--- config.mk ---
export PLATFORM = asap7
export DESIGN_NAME = uart_rx_core
export DESIGN_NICKNAME = d
export VERILOG_FILES = /design/src/rtl/uart_rx_core.sv
export SDC_FILE = /design/constraint.sdc
export NUM_CORES = 1
export LEC_CHECK = 0
export ABC_AREA = 1
export BUFFER_PORTS_ARGS = -buffer_cell BUFx2_ASAP7_75t_R
export CELL_PAD_IN_SITES_DETAIL_PLACEMENT = 0
export CELL_PAD_IN_SITES_GLOBAL_PLACEMENT = 2
export CORE_MARGIN = 1.5
export CORE_UTILIZATION = 37
export CORNER = BC
export CTS_CLUSTER_SIZE = 28
export DETAILED_ROUTE_END_ITERATION = 7
export HOLD_SLACK_MARGIN = 15.0
export PLACE_DENSITY_LB_ADDON = 0.2
export SLEW_MARGIN = 30
export SYNTH_ARGS = -nofsm -noshare
export SYNTH_HDL_FRONTEND = slang
export SYNTH_SLANG_ARGS = --single-unit
--- constraint.sdc ---
# times in ps, capacitances in fF
create_clock -name clk -period 170 [get_ports clk]
set_input_delay 8.5 -clock clk [delete_from_list [all_inputs] [get_ports clk]]
set_output_delay 8.5 -clock clk [all_outputs]
set_load 0.5 [all_outputs]
--- src/rtl/uart_rx_core.sv ---
// UART receiver: 2-flop synchronised rx, mid-bit sampling, ready/valid output with overrun flag.
// Optional parity checking is enabled by defining UART_RX_PARITY_EN.
module uart_rx_core #(
  parameter int unsigned CLKS_PER_BIT = 16,
  parameter int unsigned DATA_BITS    = 8,
  parameter int unsigned STOP_BITS    = 1,
  parameter int unsigned PARITY_ODD   = 0
) (
  input  logic                 clk,
  input  logic                 rst_n,
  input  logic                 rx,
  output logic [DATA_BITS-1:0] rx_data,
  output logic                 rx_valid,
  input  logic                 rx_ready,
  output logic                 frame_err,
  output logic                 parity_err,
  output logic                 overrun,
  output logic                 busy
);

  localparam int unsigned BaudW = $clog2(CLKS_PER_BIT);
  localparam int unsigned BitW  = $clog2(DATA_BITS);
  localparam logic [BaudW-1:0] BaudFull = BaudW'(CLKS_PER_BIT - 1);
  localparam logic [BaudW-1:0] BaudHalf = BaudW'(CLKS_PER_BIT / 2 - 1);
  localparam logic [BitW-1:0]  DataLast = BitW'(DATA_BITS - 1);
  localparam logic [BitW-1:0]  StopLast = BitW'(STOP_BITS - 1);

`ifdef UART_RX_PARITY_EN
  typedef enum logic [2:0] {StIdle, StStart, StData, StParity, StStop} state_e;
`else
  typedef enum logic [2:0] {StIdle, StStart, StData, StStop} state_e;
`endif

  state_e               state_q, state_d;
  logic [BaudW-1:0]     baud_q, baud_d;
  logic [BitW-1:0]      bit_q, bit_d;
  logic [DATA_BITS-1:0] shift_q, shift_d;
  logic                 ferr_q, ferr_d;
  logic                 rx_meta_q, rx_sync_q, rx_prev_q;
  logic [DATA_BITS-1:0] rx_data_q, rx_data_d;
  logic                 rx_valid_q, rx_valid_d;
  logic                 frame_err_q, frame_err_d;
  logic                 overrun_q, overrun_d;
  logic                 done;
  logic                 tick;
`ifdef UART_RX_PARITY_EN
  logic                 par_q, par_d;
  logic                 parity_err_q, parity_err_d;
`else
  logic                 unused_parity_odd;
  assign unused_parity_odd = (PARITY_ODD != 0);
`endif

  assign tick = (baud_q == '0);

  always_comb begin
    state_d = state_q;
    baud_d  = baud_q;
    bit_d   = bit_q;
    shift_d = shift_q;
    ferr_d  = ferr_q;
    done    = 1'b0;
`ifdef UART_RX_PARITY_EN
    par_d   = par_q;
`endif
    unique case (state_q)
      StIdle: begin
        if (rx_prev_q && !rx_sync_q) begin
          state_d = StStart;
          baud_d  = BaudHalf;
          bit_d   = '0;
          ferr_d  = 1'b0;
        end
      end
      StStart: begin
        if (!tick) begin
          baud_d = baud_q - 1'b1;
        end else if (!rx_sync_q) begin
          state_d = StData;
          baud_d  = BaudFull;
        end else begin
          state_d = StIdle;  // glitch: line back high at mid-bit
        end
      end
      StData: begin
        if (!tick) begin
          baud_d = baud_q - 1'b1;
        end else begin
          shift_d = {rx_sync_q, shift_q[DATA_BITS-1:1]};
          baud_d  = BaudFull;
          if (bit_q == DataLast) begin
            bit_d = '0;
`ifdef UART_RX_PARITY_EN
            state_d = StParity;
`else
            state_d = StStop;
`endif
          end else begin
            bit_d = bit_q + 1'b1;
          end
        end
      end
`ifdef UART_RX_PARITY_EN
      StParity: begin
        if (!tick) begin
          baud_d = baud_q - 1'b1;
        end else begin
          par_d   = rx_sync_q;
          baud_d  = BaudFull;
          state_d = StStop;
        end
      end
`endif
      StStop: begin
        if (!tick) begin
          baud_d = baud_q - 1'b1;
        end else begin
          ferr_d = ferr_q | ~rx_sync_q;
          baud_d = BaudFull;
          if (bit_q == StopLast) begin
            bit_d   = '0;
            state_d = StIdle;
            done    = 1'b1;
          end else begin
            bit_d = bit_q + 1'b1;
          end
        end
      end
      default: state_d = StIdle;
    endcase
  end

  // A completing word loads only if the output slot is empty or being drained this cycle.
  always_comb begin
    rx_data_d   = rx_data_q;
    rx_valid_d  = rx_valid_q;
    frame_err_d = frame_err_q;
    overrun_d   = 1'b0;
`ifdef UART_RX_PARITY_EN
    parity_err_d = parity_err_q;
`endif
    if (done) begin
      if (!rx_valid_q || rx_ready) begin
        rx_data_d   = shift_q;
        rx_valid_d  = 1'b1;
        frame_err_d = ferr_d;
`ifdef UART_RX_PARITY_EN
        parity_err_d = (^{shift_q, par_q}) ^ (PARITY_ODD != 0);
`endif
      end else begin
        overrun_d = 1'b1;
      end
    end else if (rx_valid_q && rx_ready) begin
      rx_valid_d = 1'b0;
    end
  end

  always_ff @(posedge clk or negedge rst_n) begin
    if (!rst_n) begin
      rx_meta_q   <= 1'b1;
      rx_sync_q   <= 1'b1;
      rx_prev_q   <= 1'b1;
      state_q     <= StIdle;
      baud_q      <= '0;
      bit_q       <= '0;
      shift_q     <= '0;
      ferr_q      <= 1'b0;
      rx_data_q   <= '0;
      rx_valid_q  <= 1'b0;
      frame_err_q <= 1'b0;
      overrun_q   <= 1'b0;
`ifdef UART_RX_PARITY_EN
      par_q        <= 1'b0;
      parity_err_q <= 1'b0;
`endif
    end else begin
      rx_meta_q   <= rx;
      rx_sync_q   <= rx_meta_q;
      rx_prev_q   <= rx_sync_q;
      state_q     <= state_d;
      baud_q      <= baud_d;
      bit_q       <= bit_d;
      shift_q     <= shift_d;
      ferr_q      <= ferr_d;
      rx_data_q   <= rx_data_d;
      rx_valid_q  <= rx_valid_d;
      frame_err_q <= frame_err_d;
      overrun_q   <= overrun_d;
`ifdef UART_RX_PARITY_EN
      par_q        <= par_d;
      parity_err_q <= parity_err_d;
`endif
    end
  end

  assign rx_data   = rx_data_q;
  assign rx_valid  = rx_valid_q;
  assign frame_err = frame_err_q;
  assign overrun   = overrun_q;
  assign busy      = (state_q != StIdle);
`ifdef UART_RX_PARITY_EN
  assign parity_err = parity_err_q;
`else
  assign parity_err = 1'b0;
`endif

endmodule

==> results.sh <==
export IMPL_slew_violations=0
export IMPL_clk_latency_ps=36
export IMPL_status="finished clean"
export IMPL_grt_busiest_layer="M2"
export IMPL_fmax_mhz=6020
export IMPL_pwr_share_clk_pct=18.3
export IMPL_synthCells=186
export IMPL_root_buffer="BUFx2"
export IMPL_yosysTopAreaCellShare_pct=44.4
export IMPL_synth_comb_area_leader="simple AND/OR/NAND/NOR gates"
export IMPL_wl_m3_um=224
export IMPL_synth_area_leaders="DFFASRHQNx1, NAND2x1, OAI21x1, NOR2x1, NAND2x2"
export IMPL_path_class="reg2reg"
export IMPL_p_switching_w=0.000440
export IMPL_max_slew_worst_pin_slew_ps=68.0
export IMPL_port_buffers=15
export IMPL_grt_util_m4_pct=1.65
export IMPL_holdCritStartpoint="rx_ready"
export IMPL_drive_gt1_share_pct=38.8
export IMPL_ys_flop_type="DFFASRHQNx1"
export IMPL_grt_max_degree=21
export IMPL_n_antenna_cell=0
export IMPL_synthXorXnorAreaFrac_pct=1.17
export IMPL_ys_warn_count=1
export IMPL_period_needed_ps=166
export IMPL_p_comb_share_pct=53.1
export IMPL_slew_headroom_pct=78.7
export IMPL_drt_m2_wl_um=203
export IMPL_layout_nets=277
export IMPL_start_util_pct=38.2
export IMPL_viasPerCell=5.14
export IMPL_cts_inserted_buffers=5
export IMPL_grt_pass1_wl_um=768
export IMPL_rr_startpoint="state_q[0]"
export IMPL_dpl_hpwl_um=341
export IMPL_use_m2_pct=9.89
export IMPL_fp_dieW_um=11.6
export IMPL_die_h_um=11.6
export IMPL_gp_congestion=0.523
export IMPL_avgRoutedWirePerCell_um=1.39
export IMPL_hold_violations=0
export IMPL_grt_setup_unrepaired="true"
export IMPL_yosys_area_share_simple_pct=29.9
export IMPL_place_inst=303
export IMPL_clock_sinks=32
export IMPL_post_route_drc_count=0
export IMPL_finalSetupViolCount=0
export IMPL_total_power_w=0.000989
export IMPL_synth_compound_area_share_pct=15.0
export IMPL_grt_usage_pct=4.40
export IMPL_final_cell_mix="BUFx2, DFFASRHQNx1, TIEHIx1, NAND2x1, INVx1"
export IMPL_p_per_area_nw_per_um2=27800
export IMPL_dr_pass1_iters=3
export IMPL_dieArea_um2=134
export IMPL_postSynth_asyncResetShare_pct=100
export IMPL_drtIter0Drc=12
export IMPL_ys_types=30
export IMPL_leakage_nw=18.6
export IMPL_ios=17
export IMPL_setup_tns_ps=0
export IMPL_syn_area_um2=27.3
export IMPL_final_common_cell="BUFx2"
export IMPL_wl_m4_um=25
export IMPL_grt_overflow_total=0
export IMPL_nFillCells=416
export IMPL_ant_nets=0
export IMPL_h_tree_depth=2
export IMPL_clk_pin_slew_ps=21
export IMPL_ir_drop_mv=6.33
export IMPL_arrival_ps=190
export IMPL_cts_buffer_depth=2
export IMPL_cts_tree="built"
export IMPL_intPower_w=0.000549
export IMPL_p_sw_share_pct=44.5
export IMPL_seq_area_frac_synth_pct=44.4
export IMPL_core_um2=71.4
export IMPL_min_path_type="in2reg"
export IMPL_end_kind="flop"
export IMPL_rows=31
export IMPL_startpoint_type="flop"
export IMPL_wirelength_um=465
export IMPL_synth_adder_area_share_pct=0
export IMPL_crit_path_max_fanout=10
export IMPL_num_vias=1722
export IMPL_ys_seq_elements=32
export IMPL_finalCritPeriodShare_pct=97.7
export IMPL_fin_cells=335
export IMPL_yosys_area_top_type="DFFASRHQNx1"
export IMPL_crit_start="state_q[0]"
export IMPL_grt_pass1_vias=1688
export IMPL_gr_usage_m3_pct=8.55
export IMPL_avgSynthCellArea_um2=0.147
export IMPL_area_delta_synth_final_pct=30.4
export IMPL_clock_skew_ps=2.63
export IMPL_cap_violations=0
export IMPL_seqPwrFrac_pct=28.6
export IMPL_worstPathRequired_ps=194
==> worst paths after layout <==
path                       depth (start not counted)  slack, ps          to
setup / recovery                                   5          4  rx_data[5]
hold / removal                                     6         23    rx_valid
setup reg to reg                                   5          4  rx_data[5]
hold reg to reg                                    1         29   rx_sync_q
max in group asynchronous                          5        108   rx_meta_q
min in group asynchronous                          5         23  rx_data[4]
==> per-layer routing <==
layer / vias up / share of wire, %
M6: 0 / 0
M4: 14 / 5.4
M5: 0 / 2.4
M7: - / 0
M3: 48 / 48
M2: 960 / 44
M1: 700 / -
==> stage by stage <==
step           hold WS, ps  area, um2  util (%)  setup slack, ps
2_1_floorplan        -17.3       28.7         -            -9.00
5_1_grt               21.2       35.6      49.9            -3.63
4_1_cts               21.0       34.3      48.0             1.60
3_3_place_gp          9.62       32.2      45.1             2.44
6_report              22.9       35.6      49.9             3.89
3_5_place_dp          9.65       32.2      45.1            0.748
==> power by group through the flow <==
stage	clock, W	combinational, W	sequential (W)
6_report	0.000181	0.000525	0.000283
5_1_grt	0.000195	0.000550	0.000286
4_1_cts	0.000186	0.000471	0.000283
3_5_place_dp	0	0.000462	0.000289
3_3_place_gp	0	0.000462	0.000289
2_1_floorplan	0	0.000381	0.000293
==> synthesized netlist by cell type (2+ instances only) <==
| cell type | instances |
|---|---|
| BUFx2 | 2 |
| NAND2x1 | 30 |
| OAI21x1 | 21 |
| NOR2x2 | 5 |
| BUFx6f | 2 |
| INVx6 | 2 |
| INVx1 | 25 |
| AOI21x1 | 4 |
| INVx2 | 4 |
| AO21x2 | 8 |
| NOR3x1 | 2 |
| DFFASRHQNx1 | 32 |
| NOR2x1 | 19 |
| NAND3x1 | 2 |
| NAND2x2 | 10 |
| AND2x2 | 3 |
| BUFx3 | 2 |
==> sequential cells by signal, summed over array words and instances (netlist names) <==
name       count
rx_data        8
rx_valid       1
shift_q        8
rx_sync_q      1
ferr_q         1
rx_meta_q      1
overrun        1
bit_q          3
state_q        2
frame_err      1
rx_prev_q      1
baud_q         4
==> cell families (layout without fill, tap and decap cells) <==
group / Yosys count / after routing
simple gates: 75 / 76
buf+inv: 39 / 94
compound gates: 36 / 36
flops: 32 / 32
other cells: 2 / 33
xor+xnor: 2 / 2
==> timing repair <==
item                                    4_1_cts  5_1_grt
hold buffers                                 14        0
endpoints found under the setup margin        6       18
hold endpoints to repair                     30        0
setup buffers                                 3        7
pin swaps                                     0        2
gates cloned                                  0        1
resized for setup                             0        6
==> cell type report <==
type	instances	area (um2)	area share (%)
clock buffer	7	0.671	1.88
inverter	32	1.63	4.59
multi-input combinational	114	13.2	37.0
sequential	32	12.1	34.1
tap	62	1.81	5.08
tie	33	1.44	4.05
timing repair buffer	55	4.74	13.3
==> worst max-delay path, cell delays in order, from the launching register on <==
cell,delay (ps)
DFFASRHQNx1,54
BUFx3,23
NOR2x2,16
NAND3x2,32
OAI21x1,12
NAND2x1,12
(Power assumes the default switching activity.)
